### src/rtl/if_fetch_queue.sv
// Instruction-fetch front end: fetch PC, imem req/gnt/rvalid handshake,
// small fetch FIFO and the IF/ID output register with redirect/flush/stall.
module if_fetch_queue #(
    parameter logic [31:0] RESET_PC = 32'h0000_0000,
    parameter int unsigned DEPTH    = 2
) (
    input  logic        clk_i,
    input  logic        rst_i,
    input  logic        stall_i,
    input  logic        flush_i,
    input  logic        take_bj_sig_i,
    input  logic [31:0] pc_bj_i,
    output logic        imem_req_o,
    output logic [31:0] imem_addr_o,
    input  logic        imem_gnt_i,
    input  logic        imem_rvalid_i,
    input  logic [31:0] imem_rdata_i,
    output logic [31:0] instr_o,
    output logic [31:0] pc_o,
    output logic        valid_o
);

    localparam int PW = (DEPTH > 1) ? $clog2(DEPTH) : 1;
    localparam int CW = $clog2(DEPTH + 1);
    localparam logic [CW-1:0] DEPTH_C = CW'(DEPTH);
    localparam logic [31:0] NOP = 32'h0000_0013;

    logic [31:0]   fetch_pc_q, fetch_pc_d;
    logic [31:0]   req_pc_q, req_pc_d;
    logic          outstanding_q, outstanding_d;
    logic          discard_q, discard_d;

    logic [31:0]   fifo_instr_q [DEPTH];
    logic [31:0]   fifo_pc_q [DEPTH];
    logic [PW-1:0] wr_ptr_q, wr_ptr_d;
    logic [PW-1:0] rd_ptr_q, rd_ptr_d;
    logic [CW-1:0] count_q, count_d;

    logic [31:0]   instr_q, instr_d;
    logic [31:0]   pc_q, pc_d;
    logic          valid_q, valid_d;

    logic          req;
    logic          grant;
    logic          rsp;
    logic          push;
    logic          pop;
    logic          fifo_empty;

    logic          unused_bj_lsb;
    assign unused_bj_lsb = ^pc_bj_i[1:0];

    // Responses are only honoured while a request is in flight, so a late
    // beat from before a reset can never land in the FIFO.
    always_comb begin
        req        = !outstanding_q && (count_q < DEPTH_C) && !take_bj_sig_i;
        grant      = req && imem_gnt_i;
        rsp        = imem_rvalid_i && outstanding_q;
        fifo_empty = (count_q == '0);
        push       = rsp && !discard_q && !take_bj_sig_i;
        pop        = !take_bj_sig_i && !flush_i && !stall_i && !fifo_empty;
    end

    always_comb begin
        fetch_pc_d    = fetch_pc_q;
        req_pc_d      = req_pc_q;
        outstanding_d = outstanding_q;
        discard_d     = discard_q;
        if (rsp) begin
            outstanding_d = 1'b0;
            discard_d     = 1'b0;
        end
        if (grant) begin
            outstanding_d = 1'b1;
            req_pc_d      = fetch_pc_q;
            fetch_pc_d    = fetch_pc_q + 32'd4;
        end
        if (take_bj_sig_i) begin
            fetch_pc_d = {pc_bj_i[31:2], 2'b00};
            discard_d  = (outstanding_q && !rsp) || grant;
        end
    end

    always_comb begin
        wr_ptr_d = wr_ptr_q;
        rd_ptr_d = rd_ptr_q;
        count_d  = count_q;
        if (take_bj_sig_i) begin
            wr_ptr_d = '0;
            rd_ptr_d = '0;
            count_d  = '0;
        end else begin
            if (push) begin
                wr_ptr_d = wr_ptr_q + PW'(1);
            end
            if (pop) begin
                rd_ptr_d = rd_ptr_q + PW'(1);
            end
            unique case ({push, pop})
                2'b10:   count_d = count_q + CW'(1);
                2'b01:   count_d = count_q - CW'(1);
                default: count_d = count_q;
            endcase
        end
    end

    always_comb begin
        instr_d = instr_q;
        pc_d    = pc_q;
        valid_d = valid_q;
        if (take_bj_sig_i || flush_i) begin
            valid_d = 1'b0;
        end else if (stall_i) begin
            valid_d = valid_q;
        end else if (!fifo_empty) begin
            instr_d = fifo_instr_q[rd_ptr_q];
            pc_d    = fifo_pc_q[rd_ptr_q];
            valid_d = 1'b1;
        end else begin
            valid_d = 1'b0;
        end
    end

    always_ff @(posedge clk_i or posedge rst_i) begin
        if (rst_i) begin
            fetch_pc_q    <= RESET_PC;
            req_pc_q      <= RESET_PC;
            outstanding_q <= 1'b0;
            discard_q     <= 1'b0;
            wr_ptr_q      <= '0;
            rd_ptr_q      <= '0;
            count_q       <= '0;
            instr_q       <= NOP;
            pc_q          <= 32'h0;
            valid_q       <= 1'b0;
        end else begin
            fetch_pc_q    <= fetch_pc_d;
            req_pc_q      <= req_pc_d;
            outstanding_q <= outstanding_d;
            discard_q     <= discard_d;
            wr_ptr_q      <= wr_ptr_d;
            rd_ptr_q      <= rd_ptr_d;
            count_q       <= count_d;
            instr_q       <= instr_d;
            pc_q          <= pc_d;
            valid_q       <= valid_d;
        end
    end

    always_ff @(posedge clk_i) begin
        if (push) begin
            fifo_instr_q[wr_ptr_q] <= imem_rdata_i;
            fifo_pc_q[wr_ptr_q]    <= req_pc_q;
        end
    end

    assign imem_req_o  = req;
    assign imem_addr_o = fetch_pc_q;
    assign instr_o     = instr_q;
    assign pc_o        = pc_q;
    assign valid_o     = valid_q;

endmodule

### config.mk
export PLATFORM = ihp-sg13g2
export DESIGN_NAME = if_fetch_queue
export DESIGN_NICKNAME = d
export VERILOG_FILES = /design/src/rtl/if_fetch_queue.sv
export SDC_FILE = /design/constraint.sdc
export NUM_CORES = 1
export LEC_CHECK = 0
export BUFFER_PORTS_ARGS = -buffer_cell sg13g2_buf_1
export CORE_ASPECT_RATIO = 2
export CORE_MARGIN = 17
export CORE_UTILIZATION = 60
export DETAILED_ROUTE_END_ITERATION = 12
export PLACE_DENSITY = 0.86
export SLEW_MARGIN = 20
export SYNTH_ARGS = -nofsm -noshare
export SYNTH_HDL_FRONTEND = slang
export SYNTH_SLANG_ARGS = --single-unit
### constraint.sdc
create_clock -name clk_i -period 8.3 [get_ports clk_i]
set_input_delay 0.83 -clock clk_i [delete_from_list [all_inputs] [get_ports clk_i]]
set_output_delay 0.83 -clock clk_i [all_outputs]
set_load 0.05 [all_outputs]
==> results.json, run 1 <==
{
  "status": "complete, no violations",
  "die-area_um2": 47330,
  "numCtsBuffers": 41,
  "syn_avg_cell_area_um2": 21.49,
  "grt_max_degree": 9,
  "crit_arrival_ns": 2.83,
  "io_pins": 169,
  "drc_errors": 0,
  "rsz0062_at_grt": "no",
  "min_path_type": "reg -> reg",
  "ys_seq_area_share_pct": 62.49,
  "wire_per_inst_um": 25.61,
  "cts_setup_buffers": 0,
  "cp-end-kind": "flop",
  "wl_metal3_um": 13710,
  "max-vdd-ir-drop_mv": 1.928,
  "dp_hpwl_um": 24800,
  "design.core.area_um2": 32460,
  "postPlaceCellArea_um2": 22000,
  "pwr-share-comb_pct": 18.5,
  "worstPathRequired_ns": 8.46,
  "die_w_um": 162.6,
  "drive_above_1_share_pct": 3.825,
  "p_sw_share_pct": 23.38,
  "ys.warnings.count": 1,
  "synth_ff_type": "dfrbpq_1",
  "cts.sinks": 253,
  "fin_crit_sh_pct": 32.07,
  "clock_skew_ns": 0.005708,
  "via_per_inst": 5.691,
  "core.rowCount": 67,
  "grt_use_total_pct": 9.415,
  "cts-root-buf": "buf_8",
  "drtIter0Drc": 374,
  "vias": 7290,
  "dr.pass1.iters": 5,
  "syn_inst": 923,
  "post_cts_resized": 0,
  "synth_cell_types": 32,
  "start_util_pct": 61.11,
  "grt_pass1_vias": 7614,
  "final_core_utilization_pct": 72.98,
  "setup_tns_ns": 0,
  "power_frac_clock_pct": 24.3,
  "wl_metal2_um": 18230,
  "synth-seq-cells": 253,
  "fmax_mhz": 375.6,
  "cts_tree": "done",
  "worstSetupPathType": "in -> reg",
  "wirelength_um": 32800,
  "grt_antenna_before_repair": 0,
  "fin_cells": 1281,
  "drv_cap": 0,
  "crit_fanout": 8,
  "cts.hold.buffers_added": 0,
  "syn_area_um2": 19840,
  "drv_fanout": 0,
  "stdcell_area_um2": 23690,
  "wl_metal4_um": 861,
  "period_minus_slack_ns": 2.662,
  "report.final.slew_viol_count": 0,
  "taps": 0,
  "power_mw": 4.027,
  "port_buffers": 162,
  "ant_nets": 0,
  "p_seq_share_pct": 57.2,
  "maxSlewHeadroom_pct": 83.43,
  "power.switching_mw": 0.9412,
  "tightest_slew_ns": 0.4154,
  "htree_levels": 3,
  "clk_latency_ns": 0.28,
  "path_clk_slew_ns": 0.02,
  "diodes": 0,
  "total_leakage_power_nw": 721.6,
  "clockBufferDepth": 3,
  "grt_pass1_wl_um": 51980,
  "intPower_mw": 3.085,
  "hold_violations": 0,
  "area_growth_pct": 19.42,
  "power_density_nw_per_um2": 170.0,
  "critPathLaunchType": "input pin",
  "chipHeight_um": 291.1,
  "setup_viol": 0,
  "routabilityCongestion": 0.5359,
  "place_inst": 1239,
  "num-nets-final": 1353,
  "grt_overflow_total": 0
}
-- power groups by stage --
stage	logic [mW]	clock network, mW	registers, mW
after floorplan	0.328	0	2.53
after global placement	0.726	0	2.30
after detailed placement	0.742	0	2.32
after CTS	0.754	0.985	2.31
after global routing	0.808	1.03	2.34
final	0.747	0.978	2.30
-- final cells by class --
class | count | area (um^2)
clock buffer | 42 | 1687
fill | 1317 | 8771
inverter | 12 | 65.32
multi-input combinational | 588 | 6739
sequential | 253 | 12390
tie | 128 | 929.0
timing repair buffer | 258 | 1872
-- cell usage after synthesis, types with 10 or more instances --
cell type / n / area [um^2]
a21oi_1: 119 / 1080
buf_1: 36 / 261.3
nor2b_1: 66 / 598.8
nand3_1: 13 / 117.9
nand4_1: 10 / 108.9
dfrbpq_1: 253 / 12390
mux2_1: 151 / 2740
nand2_1: 50 / 362.9
xnor2_1: 10 / 145.2
buf_2: 24 / 217.7
inv_1: 12 / 65.32
o21ai_1: 40 / 362.9
xor2_1: 14 / 203.2
nor2_1: 74 / 537.1
-- placed cells by master (no fill, tap or decap), types with 10 or more instances in the layout --
cell	count
a21oi_1	119
buf_1	258
buf_16	32
buf_8	10
dfrbpq_1	253
inv_1	12
mux2_1	151
nand2_1	50
nand3_1	13
nand4_1	10
nor2_1	74
nor2b_1	66
o21ai_1	40
tiehi	124
xnor2_1	10
xor2_1	14
-- critical path, cell delays in order --
cell and delay, ns:
buf_1 0.14, nor3_1 0.18, nor2b_1 0.40, buf_1 0.29, buf_1 0.24, buf_1 0.25, buf_1 0.27, mux2_1 0.22
-- per-layer routing --
metal	global-route usage, %	share of wire, %	vias up
Metal1	-	-	3962
Metal2	24.96	56	3196
Metal3	13.60	42	132
Metal4	0.2637	2.6	0
Metal5	0	0	-
-- state kept, by name, summed over array words and instances, names as in the netlist --
| register | flops |
|---|---|
| outstanding_q | 1 |
| instr_o | 32 |
| pc_o | 30 |
| req_pc_q | 30 |
| rd_ptr_q | 1 |
| fifo_pc_q | 60 |
| count_q | 2 |
| wr_ptr_q | 1 |
| valid_o | 1 |
| imem_addr_o | 30 |
| discard_q | 1 |
| fifo_instr_q | 64 |
-- final timing paths --
| check | slack [ns] | startpoint | endpoint | cells after the start |
|---|---|---|---|---|
| max | 5.64 | take_bj_sig_i | fifo_pc_q[0][20] | 8 |
| min | 0.30 | pc_o[15] | pc_o[15] | 2 |
| max reg2reg | 6.04 | outstanding_q | fifo_pc_q[0][20] | 8 |
| min reg2reg | 0.30 | pc_o[15] | pc_o[15] | 2 |
| max in group asynchronous | 6.18 | rst_i | imem_addr_o[5] | 8 |
| min in group asynchronous | 0.86 | rst_i | pc_o[28] | 2 |
-- kinds of logic after synthesis --
| family | Yosys count | share of synthesized area, % |
|---|---|---|
| AND/OR/NAND/NOR | 246 | 10.63 |
| flip-flops | 253 | 62.49 |
| buffers and inverters | 80 | 3.467 |
| XOR/XNOR | 24 | 1.756 |
| other | 2 | 0.07318 |
| AO/OA/AOI/OAI | 166 | 7.674 |
| multiplexers | 152 | 13.91 |
-- per-stage QoR --
step           worst slack (ns)  hold slack [ns]
6_report                  5.638           0.2965
5_1_grt                   5.481           0.3103
4_1_cts                   5.650           0.3013
3_5_place_dp              5.345           0.2929
3_3_place_gp              5.389           0.2884
2_1_floorplan             5.056           0.2722
(Power assumes the default switching activity.)
==> run 2: changes to the inputs <==
CORE_UTILIZATION = 51   (was 60)
PLACE_DENSITY = 0.78   (was 0.86)
clock period = 2.4 ns   (was 8.3 ns; I/O delays follow)
==> run 2 against run 1 <==
Compared with the run above: design area rose by 0.61%; first-iteration DRC count down 21%; sequential share of layout area is 0.32 points lower; utilization shrank 11 points; sequential power rose to 3.5 times the previous value; combinational power rose to 3.4 times the previous value; clock power grew to 3.5 times the previous value; clock skew is 0.00054 ns lower; wire length up 1.6%; non-clock buffer count grew 17; critical path type is now reg -> reg; largest cell class unchanged.
==> results.json, run 2 (synthesis results as in run 1) <==
{
  "grt_antenna_before_repair": 0,
  "crit_arrival_ns": 1.72,
  "critPathLaunchType": "flop",
  "design.core.area_um2": 38280,
  "ant_nets": 0,
  "htree_levels": 3,
  "clock_skew_ns": 0.005173,
  "grt_pass1_vias": 7660,
  "grt_pass1_wl_um": 52680,
  "period_minus_slack_ns": 1.569,
  "maxSlewHeadroom_pct": 84.37,
  "drv_cap": 0,
  "fin_cells": 1298,
  "wirelength_um": 33310,
  "largest_register_ffs": 64,
  "chipHeight_um": 312.9,
  "drive_above_1_share_pct": 4.237,
  "rrSetupSlack_ns": 0.83,
  "fin_crit_sh_pct": 65.35,
  "cts_tree": "done",
  "crit_path_end": "instr_o[5]",
  "clockBufferDepth": 3,
  "cts_setup_buffers": 0,
  "worstPathRequired_ns": 2.55,
  "wire_per_inst_um": 25.66,
  "rr_worst_depth": 7,
  "diodes": 0,
  "top_register": "fifo_instr_q",
  "cts.hold.buffers_added": 0,
  "report.final.slew_viol_count": 0,
  "core.rowCount": 73,
  "status": "complete, no violations",
  "routabilityCongestion": 0.5434,
  "max-vdd-ir-drop_mv": 6.155,
  "rsz0062_at_grt": "no",
  "num-nets-final": 1370,
  "setup_viol": 0,
  "grt_overflow_total": 0,
  "final_cell_mix": "buf_1, dfrbpq_1, mux2_1",
  "grt_max_degree": 9,
  "io_pins": 169,
  "port_buffers": 162,
  "taps": 0,
  "reg2reg_from": "count_q[1]",
  "place_inst": 1256,
  "final_common_cell": "buf_1",
  "fmax_mhz": 637.5,
  "power_density_nw_per_um2": 583.1,
  "numCtsBuffers": 41,
  "setup_tns_ns": 0,
  "clk_latency_ns": 0.29,
  "post_cts_resized": 0,
  "total_leakage_power_nw": 1058,
  "crit_start": "count_q[1]",
  "die-area_um2": 54270,
  "cts-root-buf": "buf_8",
  "crit_fanout": 8,
  "path_clk_slew_ns": 0.02,
  "cp-end-kind": "flop",
  "hold_violations": 0,
  "drv_fanout": 0,
  "grt_use_total_pct": 8.367,
  "worstSetupPathType": "reg -> reg",
  "rr_endpoint": "instr_o[5]",
  "cts.sinks": 253,
  "hp-start": "pc_bj_i[12]",
  "start_util_pct": 51.82,
  "area_growth_pct": 20.15,
  "dp_hpwl_um": 25980,
  "vias": 7232,
  "dr.pass1.iters": 4,
  "drc_errors": 0,
  "drtIter0Drc": 295,
  "die_w_um": 173.5,
  "via_per_inst": 5.572,
  "min_path_type": "in -> reg",
  "tightest_slew_ns": 0.3920
}
run 2: cell types whose count changed in the layout (fill, tap and decap cells not counted), sizes merged:
cell / previous run / this run
buf: 300 / 317
run 2: how the worst min path moves through the flow:
stage | endpoint | cells after the start
2_1_floorplan | req_pc_q[19] | 2
3_3_place_gp | req_pc_q[7] | 2
3_5_place_dp | instr_o[16] | 2
4_1_cts | imem_addr_o[28] | 3
5_1_grt | imem_addr_o[28] | 3
6_report | imem_addr_o[12] | 3
run 2: layout make-up:
class                   instances  area (um^2)
clock buffers                  42         1687
fillers                      1845        14450
inverters                      12        67.13
multi-input cells             588         6739
flip-flops and latches        253        12390
tie cells                     128        929.0
repair buffers                275         2016
run 2: per-layer routing:
layer   vias to the layer above  wire [um]  global-route usage (%)
Metal5                        -          0                       0
Metal4                        0        607                 0.09963
Metal3                       92      13600                   11.83
Metal2                     3133      19100                   22.91
Metal1                     4007          -                       -
run 2: power by group:
group,internal (mW),switching (mW),total [mW]
sequential,7.49,0.456,7.94
clock,2.24,1.15,3.39
combinational,0.947,1.62,2.57
total,10.7,3.22,13.9
run 2: per-stage QoR:
| step | area, um^2 | setup slack (ns) | total power [mW] | hold slack [ns] | utilization, % |
|---|---|---|---|---|---|
| 2_1_floorplan | 20750 | 0.8231 | 9.876 | 0.2722 | - |
| 3_3_place_gp | 22140 | 0.7029 | 10.50 | 0.2881 | 57.85 |
| 3_5_place_dp | 22140 | 0.6647 | 10.58 | 0.2924 | 57.85 |
| 4_1_cts | 23830 | 0.8016 | 14.01 | 0.08257 | 62.26 |
| 5_1_grt | 23830 | 0.6170 | 14.45 | 0.07801 | 62.26 |
| 6_report | 23830 | 0.8315 | 13.90 | 0.1144 | 62.26 |
run 2: worst max-delay path, cell delays in order, from the launching register on:
cell      delay [ns]
dfrbpq_1        0.22
nor2_1          0.07
nor4_2          0.32
buf_1           0.28
buf_1           0.22
buf_1           0.17
nor2_1          0.06
a21oi_1         0.09
==> run 3: changes to the inputs <==
ABC_AREA = 1   (was not set)
clock period = 1.4 ns   (was 2.4 ns; I/O delays follow)
==> run 3 against run 2 <==
Compared with the run above: area after synthesis shrank 0.41%; sequential share of layout area decreased by 1.7 points; combinational power increased by 110%; clock power up 72%; utilization increased by 2.2 points; the run now ends with setup timing unresolved; register-to-register slack worse by 1.2 ns; critical endpoint is now imem_addr_o[28]; setup slack worse by 1.2 ns; largest cell class unchanged; clock skew increased by 0.0045 ns.
==> results.json, run 3 <==
{
  "wire_per_inst_um": 22.05,
  "final_cell_mix": "buf_1, o21ai_1, dfrbpq_1",
  "synth_ff_type": "dfrbpq_1",
  "drc_errors": 0,
  "syn_avg_cell_area_um2": 17.21,
  "drv_cap": 0,
  "crit_fanout": 3,
  "clk_latency_ns": 0.29,
  "setup_tns_ns": -3.143,
  "min_path_cells": 3,
  "drive_above_1_share_pct": 6.530,
  "top_register": "fifo_instr_q",
  "syn_inst": 1148,
  "numCtsBuffers": 41,
  "rr_endpoint": "imem_addr_o[28]",
  "fin_cells": 1608,
  "grt_pass1_vias": 8890,
  "path_clk_slew_ns": 0.03,
  "largest_register_ffs": 64,
  "die_w_um": 173.2,
  "synth.area.top_cells": "dfrbpq_1, o21ai_1, nand2_1",
  "ant_nets": 0,
  "maxSlewHeadroom_pct": 88.17,
  "whs_ns": 0.04776,
  "design.core.area_um2": 38280,
  "rrSetupSlack_ns": -0.36,
  "cp-end-kind": "flop",
  "rsz0062_at_grt": "yes",
  "start_util_pct": 51.60,
  "tightest_slew_ns": 0.2967,
  "area_growth_pct": 24.92,
  "io_pins": 169,
  "clock_skew_ns": 0.009665,
  "yosysTopAreaCellShare_pct": 62.75,
  "drtIter0Drc": 357,
  "final_core_utilization_pct": 64.46,
  "status": "finished, violations left",
  "ys_seq_area_share_pct": 62.75,
  "rr_worst_depth": 16,
  "port_buffers": 162,
  "total_leakage_power_nw": 1005,
  "chipHeight_um": 312.3,
  "synthTopCellsByCount": "o21ai_1, dfrbpq_1, nand2_1, inv_1, buf_1",
  "crit_arrival_ns": 1.93,
  "worstPathRequired_ns": 1.57,
  "cts.sinks": 253,
  "vias": 8772,
  "final_common_cell": "buf_1",
  "period_minus_slack_ns": 1.761,
  "hold_violations": 0,
  "routabilityCongestion": 0.5475,
  "reg2reg_from": "imem_addr_o[3]",
  "cts_tree": "done",
  "diodes": 0,
  "power_mw": 25.53,
  "fmax_mhz": 568.0,
  "num-nets-final": 1680,
  "cts-root-buf": "buf_8",
  "core.rowCount": 73,
  "htree_levels": 3,
  "setup_ws_ns": -0.3607,
  "max_stage_delay_ns": 0.19,
  "whs_endpoint": "fifo_instr_q[1][9]",
  "cts.hold.buffers_added": 0,
  "synth_largest_area_cell": "dfrbpq_1",
  "drv_fanout": 0,
  "min_path_type": "in -> reg",
  "failed_checks": "setup timing",
  "critPathLaunchType": "flop",
  "wirelength_um": 35460,
  "synth_cell_types": 25,
  "place_inst": 1555,
  "grt_max_degree": 9,
  "via_per_inst": 5.455,
  "dr.pass1.iters": 4,
  "fin_crit_sh_pct": 125.8,
  "die-area_um2": 54080,
  "fill_cells": 1885,
  "grt_antenna_before_repair": 0,
  "max-vdd-ir-drop_mv": 20.92,
  "grt_use_total_pct": 8.815,
  "grt_overflow_total": 0,
  "power_density_nw_per_um2": 1035,
  "crit_slowest_cell": "dfrbpq_2",
  "crit_chain": "nand2_2 -> nor3_2 -> nand4_1 -> nor3_2 -> nand4_1 -> buf_4 -> nor3_2 -> nand4_1 -> nor3_2 -> inv_2 -> nor2_2 -> buf_1 -> nand2_2 -> nand2_2 -> nand2_2 -> nand2_2",
  "worstSetupPathType": "reg -> reg",
  "report.final.slew_viol_count": 0,
  "path_common_cell": "nand2_2",
  "stdcell_area_um2": 24680,
  "dp_hpwl_um": 27770,
  "syn_area_um2": 19750,
  "taps": 0,
  "clockBufferDepth": 3,
  "synth-seq-cells": 253,
  "grt_pass1_wl_um": 56990,
  "ys.warnings.count": 1,
  "synth_most_common_cell": "o21ai_1",
  "postPlaceCellArea_um2": 22840,
  "pre_cts_ws_ns": -0.4022,
  "setup_viol": 15,
  "hp-start": "imem_rdata_i[9]"
}
run 3: report_power, final:
group          switching (mW)  total (mW)  internal [mW]
Combinational            3.68        5.33           1.66
Sequential              0.845        14.4           13.5
Clock                    1.99        5.83           3.84
Total                    6.51        25.5           19.0
run 3: cell type report:
type                    instances  area (um^2)  share of cell area, %
inverters                      99        555.2                  2.250
repair buffers                368         2818                  11.42
multi-input cells             718         6285                  25.47
flip-flops and latches        253        12400                  50.26
clock buffers                  42         1687                  6.838
tie cells                     128        929.0                  3.765
run 3: kinds of logic after synthesis:
family                    count (synthesis)  synth area share [%]
AOI/OAI and AO/OA                       349                 16.30
xor gates and xnor gates                 14                 1.029
DFF                                     253                 62.75
other                                     2               0.07349
and+or+nand+nor                         355                 14.19
buffers and inverters                   175                 5.658
run 3: repair_timing:
item,in CTS,in global routing
gates resized for setup,9,10
setup endpoints to repair,16,25
pin swaps,6,5
setup buffers,12,6
run 3: critical path, delay by kind of cell (launching register included):
family | cells | cell delay [ns]
flops | 1 | 0.19
buf+inv | 3 | 0.26
simple gates | 13 | 1.18
run 3: routing by layer:
layer,global-route usage [%],routed length [um],up-vias
Metal4,0,792,0
Metal2,24.40,20510,3852
Metal3,12.34,14160,126
Metal1,-,-,4794
Metal5,0,0,-
run 3: worst max path at each step:
stage / start / endpoint / slack [ns] / cells past startpoint
after detailed placement: imem_addr_o[5] / imem_addr_o[28] / -0.40 / 16
final: imem_addr_o[3] / imem_addr_o[28] / -0.36 / 16
after CTS: imem_addr_o[3] / imem_addr_o[31] / -0.39 / 15
after global routing: imem_addr_o[3] / imem_addr_o[31] / -0.56 / 15
after floorplan: imem_addr_o[2] / imem_addr_o[31] / -0.63 / 15
after global placement: imem_addr_o[5] / imem_addr_o[31] / -0.38 / 15
